## src/rtl/kronos_types.sv

```systemverilog
// Shared types and constants for the Kronos core-local interruptor.
// Contents:
//   CLINT_*        byte offsets of the memory-mapped CLINT registers
//   MTIMECMP_RST   reset value of mtimecmp (all-ones keeps the timer quiet)
//   clint_reg_e    decoded register selector
//   merge_bytes    per-byte write merge under a Wishbone select mask
package kronos_types;

    localparam logic [31:0] CLINT_MSIP      = 32'h0000_0000;
    localparam logic [31:0] CLINT_MTIMECMP  = 32'h0000_0008;
    localparam logic [31:0] CLINT_MTIMECMPH = 32'h0000_000C;
    localparam logic [31:0] CLINT_MTIME     = 32'h0000_0010;
    localparam logic [31:0] CLINT_MTIMEH    = 32'h0000_0014;

    localparam logic [63:0] MTIMECMP_RST = 64'hFFFF_FFFF_FFFF_FFFF;

    typedef enum logic [2:0] {
        REG_NONE,
        REG_MSIP,
        REG_MTIMECMP,
        REG_MTIMECMPH,
        REG_MTIME,
        REG_MTIMEH
    } clint_reg_e;

    // Replace only the byte lanes whose select bit is set.
    function automatic logic [31:0] merge_bytes(input logic [31:0] old_val,
                                                input logic [31:0] new_val,
                                                input logic [3:0]  sel);
        logic [31:0] result;
        result = old_val;
        for (int b = 0; b < 4; b++) begin
            if (sel[b]) result[b*8 +: 8] = new_val[b*8 +: 8];
        end
        return result;
    endfunction

endpackage

```

## src/rtl/kronos_tick_gen.sv

```systemverilog
// Prescaler for the machine timer: free-running mod-PRESCALE counter that
// emits a single-cycle tick when the count reaches PRESCALE-1.
// Ports:
//   clk   in   clock
//   rst   in   asynchronous active-high reset (count -> 0)
//   tick  out  one-cycle pulse every PRESCALE clocks (constant 1 when PRESCALE = 1)
module kronos_tick_gen #(
    parameter int PRESCALE = 1
) (
    input  logic clk,
    input  logic rst,
    output logic tick
);

    localparam int CW = (PRESCALE > 1) ? $clog2(PRESCALE) : 1;

    logic [CW-1:0] count;

    assign tick = (count == CW'(PRESCALE - 1));

    // NOTE: sequential state is written with non-blocking assignments only, so
    // every flop samples the pre-edge values regardless of block ordering.
    always_ff @(posedge clk or posedge rst) begin
        if (rst)       count <= '0;
        else if (tick) count <= '0;
        else           count <= count + 1'b1;
    end

endmodule

```

## src/rtl/kronos_clint.sv

```systemverilog
// Core-local interruptor: 64-bit machine timer (mtime / mtimecmp) and the
// machine software-interrupt bit (msip), exposed as a Wishbone classic slave.
// Ports:
//   clk, rst               clock; asynchronous active-high reset
//   wb_adr_i [AW-1:0]      byte address (bits [1:0] ignored)
//   wb_dat_i [31:0]        write data
//   wb_sel_i [3:0]         byte lane enables for writes
//   wb_we_i, wb_stb_i,
//   wb_cyc_i               write enable, strobe, cycle valid
//   wb_dat_o [31:0]        read data, valid while wb_ack_o = 1
//   wb_ack_o               single-cycle acknowledge, one cycle after request
//   timer_interrupt        level: mtime >= mtimecmp (registered)
//   software_interrupt     level: msip[0] (registered)
module kronos_clint
    import kronos_types::*;
#(
    parameter int PRESCALE = 1,
    parameter int AW       = 8
) (
    input  logic          clk,
    input  logic          rst,
    input  logic [AW-1:0] wb_adr_i,
    input  logic [31:0]   wb_dat_i,
    input  logic [3:0]    wb_sel_i,
    input  logic          wb_we_i,
    input  logic          wb_stb_i,
    input  logic          wb_cyc_i,
    output logic [31:0]   wb_dat_o,
    output logic          wb_ack_o,
    output logic          timer_interrupt,
    output logic          software_interrupt
);

    logic [63:0] mtime, mtime_next;
    logic [63:0] mtimecmp, mtimecmp_next;
    logic        msip, msip_next;
    logic [31:0] mtimeh_shadow;
    logic [31:0] rdata;
    logic [AW-1:0] word_adr;
    clint_reg_e  sel_reg;
    logic        req, wr, rd, tick;

    kronos_tick_gen #(.PRESCALE(PRESCALE)) u_tick_gen (
        .clk  (clk),
        .rst  (rst),
        .tick (tick)
    );

    // A new request is refused while ack is high, so accesses complete every 2 cycles.
    assign req      = wb_cyc_i & wb_stb_i & ~wb_ack_o;
    assign wr       = req & wb_we_i;
    assign rd       = req & ~wb_we_i;
    assign word_adr = wb_adr_i & ~AW'(3);

    // NOTE: every signal assigned in an always_comb gets a default first, so
    // no path leaves it unassigned and no latch is inferred.
    always_comb begin
        sel_reg = REG_NONE;
        if      (word_adr == CLINT_MSIP[AW-1:0])      sel_reg = REG_MSIP;
        else if (word_adr == CLINT_MTIMECMP[AW-1:0])  sel_reg = REG_MTIMECMP;
        else if (word_adr == CLINT_MTIMECMPH[AW-1:0]) sel_reg = REG_MTIMECMPH;
        else if (word_adr == CLINT_MTIME[AW-1:0])     sel_reg = REG_MTIME;
        else if (word_adr == CLINT_MTIMEH[AW-1:0])    sel_reg = REG_MTIMEH;
    end

    // Next-state values. A bus write to either mtime half overrides the tick:
    // the other half holds, with no increment and no carry that cycle.
    always_comb begin
        msip_next     = msip;
        mtimecmp_next = mtimecmp;
        mtime_next    = tick ? mtime + 64'd1 : mtime;
        if (wr) begin
            case (sel_reg)
                REG_MSIP:      msip_next = wb_sel_i[0] ? wb_dat_i[0] : msip;
                REG_MTIMECMP:  mtimecmp_next[31:0]  = merge_bytes(mtimecmp[31:0],  wb_dat_i, wb_sel_i);
                REG_MTIMECMPH: mtimecmp_next[63:32] = merge_bytes(mtimecmp[63:32], wb_dat_i, wb_sel_i);
                REG_MTIME:     mtime_next = {mtime[63:32], merge_bytes(mtime[31:0],  wb_dat_i, wb_sel_i)};
                REG_MTIMEH:    mtime_next = {merge_bytes(mtime[63:32], wb_dat_i, wb_sel_i), mtime[31:0]};
                default:       ;
            endcase
        end
    end

    // Reads return pre-edge state; MTIME hi returns the shadow captured by the last lo read.
    always_comb begin
        rdata = '0;
        case (sel_reg)
            REG_MSIP:      rdata = {31'b0, msip};
            REG_MTIMECMP:  rdata = mtimecmp[31:0];
            REG_MTIMECMPH: rdata = mtimecmp[63:32];
            REG_MTIME:     rdata = mtime[31:0];
            REG_MTIMEH:    rdata = mtimeh_shadow;
            default:       rdata = '0;
        endcase
    end

    always_ff @(posedge clk or posedge rst) begin
        if (rst) begin
            mtime              <= '0;
            mtimecmp           <= MTIMECMP_RST;
            msip               <= 1'b0;
            mtimeh_shadow      <= '0;
            wb_ack_o           <= 1'b0;
            wb_dat_o           <= '0;
            timer_interrupt    <= 1'b0;
            software_interrupt <= 1'b0;
        end else begin
            mtime              <= mtime_next;
            mtimecmp           <= mtimecmp_next;
            msip               <= msip_next;
            wb_ack_o           <= req;
            wb_dat_o           <= rd ? rdata : 32'h0;
            // Compare the post-update values so a cmp write takes effect on its ack edge.
            timer_interrupt    <= (mtime_next >= mtimecmp_next);
            software_interrupt <= msip_next;
            if (rd && sel_reg == REG_MTIME) mtimeh_shadow <= mtime[63:32];
        end
    end

endmodule

```

## config.mk

```make
export PLATFORM = asap7
export DESIGN_NAME = kronos_clint
export DESIGN_NICKNAME = d
export VERILOG_FILES = /design/src/rtl/kronos_types.sv /design/src/rtl/kronos_tick_gen.sv /design/src/rtl/kronos_clint.sv
export SDC_FILE = /design/constraint.sdc
export NUM_CORES = 1
export LEC_CHECK = 0
export ABC_AREA = 0
export BUFFER_PORTS_ARGS = -buffer_cell BUFx3_ASAP7_75t_R
export CORE_MARGIN = 1
export CORE_UTILIZATION = 47
export CORNER = TC
export DETAILED_ROUTE_END_ITERATION = 10
export GPL_TIMING_DRIVEN = 0
export HOLD_SLACK_MARGIN = 2.0
export PLACE_DENSITY_LB_ADDON = 0.1
export REMOVE_ABC_BUFFERS = 1
export SYNTH_ARGS = -nofsm -noshare
export SYNTH_HDL_FRONTEND = slang
export SYNTH_SLANG_ARGS = --single-unit
export TNS_END_PERCENT = 50
```

## constraint.sdc

```tcl
# times in ps, capacitances in fF
create_clock -name clk -period 1240 [get_ports clk]
set_clock_uncertainty 15 [all_clocks]
set_input_delay 124 -clock clk [delete_from_list [all_inputs] [get_ports clk]]
set_output_delay 124 -clock clk [all_outputs]
set_load 1 [all_outputs]
```

==> run summary, run 1 <==
RUN STATUS
-----------------------------------------------------------------------------------------------
Run status                                                                         complete, no violations

CLOCK TREE
-----------------------------------------------------------------------------------------------
Sink Count                                                                                  195
Count of cells resized by post-cts repair                                                     0
Hold_buf cts                                                                                  0
Maximum count of clock buffers along a single path                                            2
TritonCTS Buffers                                                                            17
Postcts setup bufs                                                                            0
Root Buffer                                                                               BUFx4
Clock H-tree levels                                                                           4
Clock network latency to the later pin of the worst-skew pair                             97 ps
Clock tree from TritonCTS                                                                  done
Clock input transition at the sequential cells of the worst setup and hold paths          20 ps

DRT
-----------------------------------------------------------------------------------------------
Remaining antenna violation count after routing                                               0
WL final                                                                                5320 um
Routed wire length per instance                                                         2.92 um
Drt first-iter violations                                                                   357
Vias per inst                                                                              8.40
Vias                                                                                      15300
DR DRC count                                                                                  0
Router iterations before antenna repair                                                       4

SETUP PATH
-----------------------------------------------------------------------------------------------
R2R cell count                                                                               13
Critical path peak fanout                                                                    17
Startpoint of the most critical register-to-register path                              wb_ack_o
Startpoint Class                                                                      flip-flop
CP Data Required Time                                                                   1300 ps
Worst-case register-to-register setup slack                                              524 ps
End of the worst register-to-register path                                         timer_interrupt
Type of the worst setup path                                                       flip-flop to flip-flop
Nature of the critical path endpoint                                                  flip-flop
Arrival time of data at the critical path endpoint                                       775 ps
Worst setup path endpoint                                                          timer_interrupt
Timing startpoint of the critical path                                                 wb_ack_o

LOGIC SYNTHESIS
-----------------------------------------------------------------------------------------------
Cell with the most instances after synthesis                                        DFFASRHQNx1
Most frequent cells after synthesis                                                DFFASRHQNx1 (195), INVx1 (153), NOR2x1 (112)
Share of synthesized registers carrying an async set or reset                              1.00
Syn. warnings                                                                                 1
Library cells used by synthesis                                                              51
Top area cells in the synthesized netlist                                          DFFASRHQNx1 (37%), OA21x2 (5.2%), NOR2x1 (4.9%)
Top_reg_cell synth                                                                  DFFASRHQNx1
Synthesized area per cell                                                            0.135 um^2
Number of synthesized register bits                                                         195
Gate Count Post-Synth                                                                      1481
Cell accounting for the most synthesized area                                       DFFASRHQNx1
Share of the synthesized area in the top cell type                                        0.370
Cell area after synthesis                                                              200 um^2
Proportion of synthesized chip area in sequential cells                                   0.370

STA
-----------------------------------------------------------------------------------------------
Transition time at the pin with the least slew margin                                    266 ps
Headroom to the max-slew limit                                                            0.169
Unrepaired setup endpoints after global routing                                           false
Worst-case setup margin in the final layout                                              524 ps
Final count of negative-setup-slack endpoints                                                 0
Maximum frequency from static timing analysis                                          1400 MHz
Hold Fails Final Rpt                                                                          0
Max-slew violation count                                                                      0
Post-route fraction of the period consumed by the critical path                           0.577
Final Critical Period                                                                    716 ps

LAYOUT
-----------------------------------------------------------------------------------------------
Relative area change from synthesis to final layout                                       9.63%
Net total in the final layout                                                              1708
Register cell area after layout                                                       73.9 um^2
Antenna cell count                                                                            0
Fill count                                                                                 2291
Layout cell share with drive strength beyond 1                                            0.304
Total area of multi-input combinational cells                                          108 um^2
Fin area                                                                               219 um^2
Final core utilization                                                                    0.519

PLACE
-----------------------------------------------------------------------------------------------
Setup slack after placement                                                              477 ps
Count of buffers inserted at the top-level ports                                             81
Final estimated routing congestion in global placement                                    0.594
Cell area after placement                                                              213 um^2
DPL Wire Length                                                                         3910 um

GLOBAL ROUTE
-----------------------------------------------------------------------------------------------
Total overflow reported by the global router                                                  0
First-pass GRT wire length                                                              7900 um
Via count of the first global-routing pass                                                13600
Total routing usage reported by global routing                                            0.127
Pin count of the biggest net entering global routing                                         49

FLOORPLANNING
-----------------------------------------------------------------------------------------------
Number of top-level pins                                                                     84
Floorplan die area                                                                     512 um^2
Die Ht                                                                                  22.6 um
Die Span X                                                                              22.6 um
Initial standard-cell utilization of the core                                             0.474
Core ar.                                                                               422 um^2
Standard-cell row count                                                                      76

PWR
-----------------------------------------------------------------------------------------------
Combinational cell fraction of total power                                                0.246
Power per Cell Area                                                                2020 nW/um^2
Leak Pwr                                                                                 185 nW
Clock share of power                                                                      0.338
Maximum vdd drop                                                                        1200 uV
Net switching power                                                                      154 uW
Internal Pwr Total                                                                       288 uW
Register share of total power                                                             0.417
Switching power share of the total                                                        0.349

RUN
-----------------------------------------------------------------------------------------------
Max-cap violations                                                                            0

MIN PATH
-----------------------------------------------------------------------------------------------
Path type of the worst min-delay path                                              input port to async pin

## flip-flops by register name (all words and copies together), names as in the netlist
register         flops
msip                 1
mtime               64
mtimecmp            64
mtimeh_shadow       32
timer_interrupt      1
wb_ack_o             1
wb_dat_o            32
## metrics by stage
stage	TNS, ps	total power [mW]	std cells	hold slack (ps)
2_1_floorplan	0	0.270	1539	45.3
3_3_place_gp	-191	0.293	1772	48.6
3_5_place_dp	0	0.295	1790	49.2
4_1_cts	0	0.442	1822	21.0
5_1_grt	0	0.455	1824	17.9
6_report	0	0.442	1824	23.2
## worst min-delay path by stage
stage | from | end | slack, ps | cells after the start
after floorplan | mtimecmp[62] | mtimecmp[62] | 45 | 1
after global placement | mtimecmp[62] | mtimecmp[62] | 49 | 1
after detailed placement | mtimecmp[62] | mtimecmp[62] | 49 | 1
after CTS | rst | wb_dat_o[2] | 21 | 2
after global routing | rst | wb_dat_o[2] | 18 | 2
final | rst | wb_dat_o[2] | 23 | 2
## kinds of logic (layout without fill, tap and decap cells)
group,Yosys count,after routing,synth area share
flops,195,195,0.370
simple gates,531,531,0.248
compound gates,417,417,0.256
fa+ha+maj,12,12,0.00788
other cells,1,195,0.000219
buf+inv,289,286,0.0891
xor+xnor,36,36,0.0291
## routing by layer
metal / vias up / wire length, um / global-route usage
M7: - / 0 / 0
M1: 5357 / - / -
M4: 153 / 488 / 0.0309
M2: 8764 / 1990 / 0.291
M6: 0 / 0 / 0
M5: 0 / 162 / 0.0346
M3: 1052 / 2680 / 0.263
## worst max-delay path, stage by stage, from the launching register on
cell         delay, ps
DFFASRHQNx1         73
AND4x1             101
NAND2x1             94
BUFx10              58
BUFx6f              29
BUFx10              30
AO21x1              30
AO221x1             44
AO222x2             47
OR4x1               46
INVx1               12
AND5x1              37
AO211x2             29
AO221x2             30
## layout by cell type, fill, tap and decap left out, types with 16 or more instances in the layout
cell type	count
AOI21x1	32
BUFx3	81
AND4x1	17
NAND2x1	105
BUFx10	25
OR2x2	39
AND2x2	64
AO21x1	102
OR4x1	49
TIEHIx1	195
OA222x2	32
DFFASRHQNx1	195
XNOR2x2	25
OA21x2	102
AO221x1	16
NOR2x1	112
OA211x2	30
OR3x1	52
AND3x1	37
OAI21x1	19
INVx1	151
## power by group through the flow
stage | clock network (mW) | logic [mW] | registers (mW)
3_5_place_dp | 0 | 0.108 | 0.187
5_1_grt | 0.157 | 0.113 | 0.185
3_3_place_gp | 0 | 0.104 | 0.189
6_report | 0.149 | 0.109 | 0.184
4_1_cts | 0.151 | 0.108 | 0.183
2_1_floorplan | 0 | 0.0877 | 0.183
## cell type report
class,count,area share
Multi-Input combinational cell,996,0.493
Tap cell,152,0.0202
Timing Repair Buffer,101,0.0536
Inverter,153,0.0308
Clock buffer,21,0.0187
Sequential cell,195,0.337
Clock inverter,11,0.00705
Tie cell,195,0.0389
Note: power is estimated with default switching activity, not from simulation.
==> run 2, diff against run 1 <==
--- a/config.mk
+++ b/config.mk
@@ -5,7 +5,7 @@
 export SDC_FILE = /design/constraint.sdc
 export NUM_CORES = 1
 export LEC_CHECK = 0
-export ABC_AREA = 0
+export ABC_AREA = 1
 export BUFFER_PORTS_ARGS = -buffer_cell BUFx3_ASAP7_75t_R
 export CORE_MARGIN = 1
 export CORE_UTILIZATION = 47
==> constraint.sdc (replaced) <==
# times in ps, capacitances in fF
create_clock -name clk -period 624 [get_ports clk]
set_clock_uncertainty 15 [all_clocks]
set_input_delay 62.4 -clock clk [delete_from_list [all_inputs] [get_ports clk]]
set_output_delay 62.4 -clock clk [all_outputs]
set_load 1 [all_outputs]
==> run summary, run 2 <==
MIN PATH
-----------------------------------------------------------------------------------------------
WHS Path Cells                                                                                4
Hold Crit Endpoint                                                                 mtimecmp[54]
Path type of the worst min-delay path                                              input port to flip-flop
Hold Path Origin                                                                   wb_dat_i[22]

LOGIC SYNTHESIS
-----------------------------------------------------------------------------------------------
Syn. warnings                                                                                 1
Top area cells in the synthesized netlist                                          DFFASRHQNx1 (31%), NAND2x1 (14%), NOR2x1 (11%)
Cell area after synthesis                                                              241 um^2
Gate Count Post-Synth                                                                      2023
Cell accounting for the most synthesized area                                       DFFASRHQNx1
Most frequent cells after synthesis                                                NAND2x1 (377), INVx1 (303), NOR2x1 (300)
Share of the synthesized area in the top cell type                                        0.307
Cell with the most instances after synthesis                                            NAND2x1
Library cells used by synthesis                                                              36
Number of synthesized register bits                                                         195
Top_reg_cell synth                                                                  DFFASRHQNx1
Share of synthesized registers carrying an async set or reset                              1.00
Synthesized area per cell                                                            0.119 um^2
Proportion of synthesized chip area in sequential cells                                   0.307

STA
-----------------------------------------------------------------------------------------------
Transition time at the pin with the least slew margin                                    283 ps
Final count of negative-setup-slack endpoints                                                 0
Post-route fraction of the period consumed by the critical path                           0.979
Worst-case setup margin in the final layout                                             13.2 ps
Final Critical Period                                                                    611 ps
Unrepaired setup endpoints after global routing                                           false
Hold Fails Final Rpt                                                                          0
Headroom to the max-slew limit                                                            0.115
Maximum frequency from static timing analysis                                          1640 MHz
Max-slew violation count                                                                      0
Final setup TNS                                                                            0 ps

SETUP PATH
-----------------------------------------------------------------------------------------------
Critical path peak fanout                                                                    44
Buffer and inverter count on the worst path                                                   4
Worst path cell trace                                                              BUFx3 > INVx1 > NAND2x1 > NOR2x1 > AND2x4 > INVx2 > NOR2x1 > OA21x2 > AOI21x1 > NAND2x1 > INVx1 > NOR2x1 > NAND3x1 > NOR2x1 > NAND2x1 > AOI21x1 > NOR2x1 > NAND2x2
Worst stage delay on the critical path                                                   115 ps
CP Data Required Time                                                                    685 ps
Worst-case register-to-register setup slack                                               50 ps
Delay-heaviest family, CP                                                          simple AND/OR/NAND/NOR gates
Type of the worst setup path                                                       input port to flip-flop
Startpoint Class                                                                     input port
R2R cell count                                                                               13
Startpoint of the most critical register-to-register path                              wb_ack_o
Worst-path cell with the longest stage delay                                              INVx2
End of the worst register-to-register path                                         timer_interrupt
Cell type with the highest occurrence count on the critical path                         NOR2x1
Nature of the critical path endpoint                                                  flip-flop
Arrival time of data at the critical path endpoint                                       671 ps

CLOCK TREE
-----------------------------------------------------------------------------------------------
Sink Count                                                                                  195
Clock tree from TritonCTS                                                                  done
Postcts setup bufs                                                                            0
TritonCTS Buffers                                                                            17
Maximum count of clock buffers along a single path                                            2
Clock H-tree levels                                                                           4
Root Buffer                                                                               BUFx8
Clock input transition at the sequential cells of the worst setup and hold paths          17 ps
Clock network latency to the later pin of the worst-skew pair                             92 ps

RUN STATUS
-----------------------------------------------------------------------------------------------
Run status                                                                         complete, no violations

LAYOUT
-----------------------------------------------------------------------------------------------
Final core utilization                                                                    0.532
Antenna cell count                                                                            0
Net total in the final layout                                                              2342
Fin area                                                                               269 um^2
Layout cell share with drive strength beyond 1                                            0.173
Commonest non-fill, non-tap cell in the layout                                          NAND2x1
Largest registers                                                                  mtime: 64 flops, mtimecmp: 64 flops
Highest-count cells in the layout ignoring fill and taps                           NAND2x1 (379), INVx1 (302), NOR2x1 (301)
Relative area change from synthesis to final layout                                       11.9%

GLOBAL ROUTE
-----------------------------------------------------------------------------------------------
Via count of the first global-routing pass                                                16300
Total routing usage reported by global routing                                            0.129
Pin count of the biggest net entering global routing                                         49
Total overflow reported by the global router                                                  0
First-pass GRT wire length                                                              9520 um

DRT
-----------------------------------------------------------------------------------------------
DR DRC count                                                                                  0
Vias                                                                                      18200
Drt first-iter violations                                                                   261
Routed wire length per instance                                                         2.64 um
Vias per inst                                                                              7.35
Remaining antenna violation count after routing                                               0
Router iterations before antenna repair                                                       4
WL final                                                                                6520 um

FLOORPLANNING
-----------------------------------------------------------------------------------------------
Initial standard-cell utilization of the core                                             0.476
Die Ht                                                                                  24.6 um
Floorplan die area                                                                     606 um^2
Die Span X                                                                              24.6 um
Number of top-level pins                                                                     84
Standard-cell row count                                                                      83
Core ar.                                                                               506 um^2

PLACE
-----------------------------------------------------------------------------------------------
Setup slack after placement                                                             -101 ps
DPL Wire Length                                                                         4730 um
Count of buffers inserted at the top-level ports                                             81
Cell area after placement                                                              258 um^2
Final estimated routing congestion in global placement                                    0.628

PWR
-----------------------------------------------------------------------------------------------
Power per Cell Area                                                                3550 nW/um^2
Leak Pwr                                                                                 218 nW
Overall power                                                                            955 uW
Maximum vdd drop                                                                        2220 uV

RUN
-----------------------------------------------------------------------------------------------
Max-cap violations                                                                            0

run 2: how the worst max path moves through the flow:
| stage | from | end | slack (ps) | depth (start not counted) |
|---|---|---|---|---|
| after floorplan | rst | mtimecmp[0] | -303 | 1 |
| after global placement | rst | mtimecmp[32] | -603 | 2 |
| after detailed placement | wb_cyc_i | timer_interrupt | -101 | 14 |
| after CTS | wb_ack_o | timer_interrupt | 2 | 13 |
| after global routing | wb_adr_i[5] | timer_interrupt | 0.004 | 18 |
| final | wb_adr_i[5] | timer_interrupt | 13 | 18 |
run 2: power by group:
part	internal (mW)	total, mW	switching [mW]
logic	0.0921	0.238	0.146
clock network	0.215	0.389	0.174
registers	0.295	0.327	0.0320
run 2: worst register-to-register path, stage delays in order, from the launching register on:
cell and delay (ps):
DFFASRHQNx1 62, AND3x1 50, NAND2x2 84, NOR2x1 117, AOI21x1 39, AOI21x1 30
XOR2x2 37, NOR2x1 14, NAND3x1 13, NOR2x1 24, NAND2x1 21, NOR2x1 17
OAI21x1 17, NAND2x2 16
run 2: cell families after synthesis:
kind of cell,Yosys count,share of synthesized area
AND/OR/NAND/NOR,850,0.326
AO/OA/AOI/OAI,523,0.244
buffers and inverters,405,0.0901
flip-flops,195,0.307
XOR/XNOR,45,0.0302
adder cells (fa/ha/maj),4,0.00218
other,1,0.000182
run 2: area by class of cell:
type | instances | area, um^2
inverter | 318 | 14.2
tie | 195 | 8.53
sequential | 195 | 73.9
timing repair buffer | 138 | 14.2
tap | 166 | 4.84
multi-input combinational | 1428 | 146
clock inverter | 12 | 1.95
fill | 2850 | 237
clock buffer | 20 | 5.92
run 2: metrics by stage:
| step | std cells | hold slack [ps] |
|---|---|---|
| 2_1_floorplan | 2130 | 44.7 |
| 3_3_place_gp | 2377 | 47.1 |
| 3_5_place_dp | 2395 | 48.2 |
| 4_1_cts | 2468 | 2.01 |
| 5_1_grt | 2472 | 3.55 |
| 6_report | 2472 | 5.63 |
run 2: what timing repair did:
item                                    4_1_cts  5_1_grt
endpoints found under the hold margin        49        1
endpoints found under the setup margin        1        1
gates cloned                                  3        3
pin swaps                                     3        3
gates resized for setup                       2        2
hold buffers                                 38        1
run 2: per-layer routing:
| layer | wire length, um | track usage | part of all wire | up-vias |
|---|---|---|---|---|
| M1 | - | - | - | 6707 |
| M2 | 2510 | 0.307 | 0.38 | 10300 |
| M3 | 3240 | 0.263 | 0.50 | 1091 |
| M4 | 622 | 0.0328 | 0.095 | 106 |
| M5 | 143 | 0.0257 | 0.022 | 2 |
| M6 | 0 | 0 | 0 | 2 |
| M7 | 4 | 0 | 0.00061 | - |
==> run 3, diff against run 2 <==
--- a/config.mk
+++ b/config.mk
@@ -10,6 +10,7 @@
 export CORE_MARGIN = 1
 export CORE_UTILIZATION = 47
 export CORNER = TC
+export CTS_BUF_LIST = BUFx8_ASAP7_75t_R
 export DETAILED_ROUTE_END_ITERATION = 10
 export GPL_TIMING_DRIVEN = 0
 export HOLD_SLACK_MARGIN = 2.0
==> run summary, run 3 (same netlist as run 2, synthesis figures left out) <==
CLOCK TREE
-----------------------------------------------------------------------------------------------
Root Buffer                                                                               BUFx8
Maximum count of clock buffers along a single path                                            2
Clock input transition at the sequential cells of the worst setup and hold paths          21 ps
Sink Count                                                                                  195
Clock network latency to the later pin of the worst-skew pair                             74 ps
Postcts setup bufs                                                                            0
TritonCTS Buffers                                                                            17
Clock H-tree levels                                                                           4
Clock tree from TritonCTS                                                                  done

SETUP PATH
-----------------------------------------------------------------------------------------------
Arrival time of data at the critical path endpoint                                       629 ps
Critical path peak fanout                                                                    44
CP Data Required Time                                                                    661 ps
End of the worst register-to-register path                                         timer_interrupt
Nature of the critical path endpoint                                                  flip-flop
R2R cell count                                                                               15
Worst-case register-to-register setup slack                                               47 ps
Cell type with the highest occurrence count on the critical path                         NOR2x1
Startpoint Class                                                                     input port
Worst path cell trace                                                              BUFx3 > INVx1 > NAND2x1 > NOR2x1 > AND2x4 > INVx3 > NOR2x1 > OA21x2 > AOI21x1 > NAND2x1 > INVx1 > NOR2x1 > NAND3x1 > NOR2x1 > NAND2x1 > NOR2x1 > OAI21x1 > NAND2x2
Startpoint of the most critical register-to-register path                              wb_ack_o
Worst stage delay on the critical path                                                    93 ps
Worst-path cell with the longest stage delay                                             NOR2x1
Type of the worst setup path                                                       input port to flip-flop

MIN PATH
-----------------------------------------------------------------------------------------------
WHS Path Cells                                                                                3
Hold Path Origin                                                                   wb_dat_i[10]
Hold Crit Endpoint                                                                 mtimecmp[10]
Path type of the worst min-delay path                                              input port to flip-flop

STA
-----------------------------------------------------------------------------------------------
Headroom to the max-slew limit                                                            0.150
Final setup TNS                                                                            0 ps
Final Critical Period                                                                    591 ps
Final count of negative-setup-slack endpoints                                                 0
Transition time at the pin with the least slew margin                                    272 ps
Post-route fraction of the period consumed by the critical path                           0.947
Unrepaired setup endpoints after global routing                                           false
Maximum frequency from static timing analysis                                          1690 MHz
Max-slew violation count                                                                      0
Hold Fails Final Rpt                                                                          0
Worst hold slack after final layout                                                     7.27 ps

FLOORPLANNING
-----------------------------------------------------------------------------------------------
Die Ht                                                                                  24.6 um
Floorplan die area                                                                     606 um^2
Die Span X                                                                              24.6 um
Core ar.                                                                               506 um^2
Standard-cell row count                                                                      83
Initial standard-cell utilization of the core                                             0.476
Number of top-level pins                                                                     84

DRT
-----------------------------------------------------------------------------------------------
Router iterations before antenna repair                                                       4
Remaining antenna violation count after routing                                               0
WL final                                                                                6490 um
Drt first-iter violations                                                                   225
Routed wire length per instance                                                         2.65 um
Vias                                                                                      18100
Vias per inst                                                                              7.38
DR DRC count                                                                                  0

GLOBAL ROUTE
-----------------------------------------------------------------------------------------------
Via count of the first global-routing pass                                                16200
Total overflow reported by the global router                                                  0
First-pass GRT wire length                                                              9470 um
Total routing usage reported by global routing                                            0.128
Pin count of the biggest net entering global routing                                         49

PLACE
-----------------------------------------------------------------------------------------------
Count of buffers inserted at the top-level ports                                             81
Final estimated routing congestion in global placement                                    0.628
Cell area after placement                                                              258 um^2
DPL Wire Length                                                                         4730 um

LAYOUT
-----------------------------------------------------------------------------------------------
Layout cell share with drive strength beyond 1                                            0.166
Largest registers                                                                  mtime: 64 flops, mtimecmp: 64 flops
Total area of multi-input combinational cells                                          146 um^2
Fill count                                                                                 2873
Relative area change from synthesis to final layout                                       10.2%
Final core utilization                                                                    0.524
Register cell area after layout                                                       73.9 um^2
Fin area                                                                               265 um^2
Commonest non-fill, non-tap cell in the layout                                          NAND2x1
Net total in the final layout                                                              2321
Antenna cell count                                                                            0
Highest-count cells in the layout ignoring fill and taps                           NAND2x1 (379), INVx1 (302), NOR2x1 (301)

RUN STATUS
-----------------------------------------------------------------------------------------------
Run status                                                                         complete, no violations

PWR
-----------------------------------------------------------------------------------------------
Overall power                                                                            824 uW
Power per Cell Area                                                                3110 nW/um^2
Leak Pwr                                                                                 212 nW
Maximum vdd drop                                                                        1780 uV

RUN
-----------------------------------------------------------------------------------------------
Max-cap violations                                                                            0

[run 3: cell count changes in the layout (fill, tap and decap cells not counted)]
| cell | previous run | this run |
|---|---|---|
| BUFx8 | 1 | 17 |
| INVx3 | 1 | 2 |
| INVx2 | 15 | 17 |
| BUFx16f | 17 | 1 |
| BUFx2 | 39 | 18 |
| BUFx10 | 9 | 6 |
[run 3: power breakdown]
group / switching, mW / total (mW) / leakage, nW / internal (mW)
clock network: 0.156 / 0.263 / 5.95 / 0.107
logic: 0.145 / 0.236 / 173 / 0.0905
registers: 0.0321 / 0.326 / 32.9 / 0.294
[run 3: final cells by class]
cell class	count	area share
Timing Repair Buffer	117	0.0480
Clock buffer	17	0.0112
Inverter	318	0.0535
Clock inverter	15	0.00803
Tie cell	195	0.0322
Multi-Input combinational cell	1428	0.550
Tap cell	166	0.0183
Sequential cell	195	0.279
[run 3: what timing repair did]
action,in CTS,in global routing
gates cloned,3,3
resized for setup,2,3
hold buffers,18,0
pin swaps,3,3
hold endpoints to repair,34,0
setup endpoints to repair,1,1
[run 3: worst max path at each step]
stage                            from               to
final                     wb_adr_i[6]  timer_interrupt
after global routing         wb_ack_o  timer_interrupt
after CTS                    wb_ack_o  timer_interrupt
after detailed placement     wb_cyc_i  timer_interrupt
after global placement            rst     mtimecmp[32]
after floorplan                   rst      mtimecmp[0]
[run 3: stage by stage]
| step | std cells | setup slack, ps |
|---|---|---|
| finish | 2451 | 32.8 |
| global route | 2451 | 17.2 |
| CTS | 2448 | 3.33 |
| detailed placement | 2395 | -101 |
| global placement | 2377 | -603 |
| floorplan | 2130 | -303 |
[run 3: worst max-delay path, delay by kind of cell]
family          cells  cell delay, ps
compound gates      3              61
buf+inv             4             125
simple gates       11             344
[run 3: layer usage]
| layer | global-route usage | up-vias | wire (um) |
|---|---|---|---|
| M7 | 0 | - | 0 |
| M2 | 0.304 | 10300 | 2530 |
| M3 | 0.263 | 1044 | 3220 |
| M6 | 0 | 0 | 0 |
| M1 | - | 6664 | - |
| M5 | 0.0270 | 2 | 161 |
| M4 | 0.0309 | 116 | 582 |
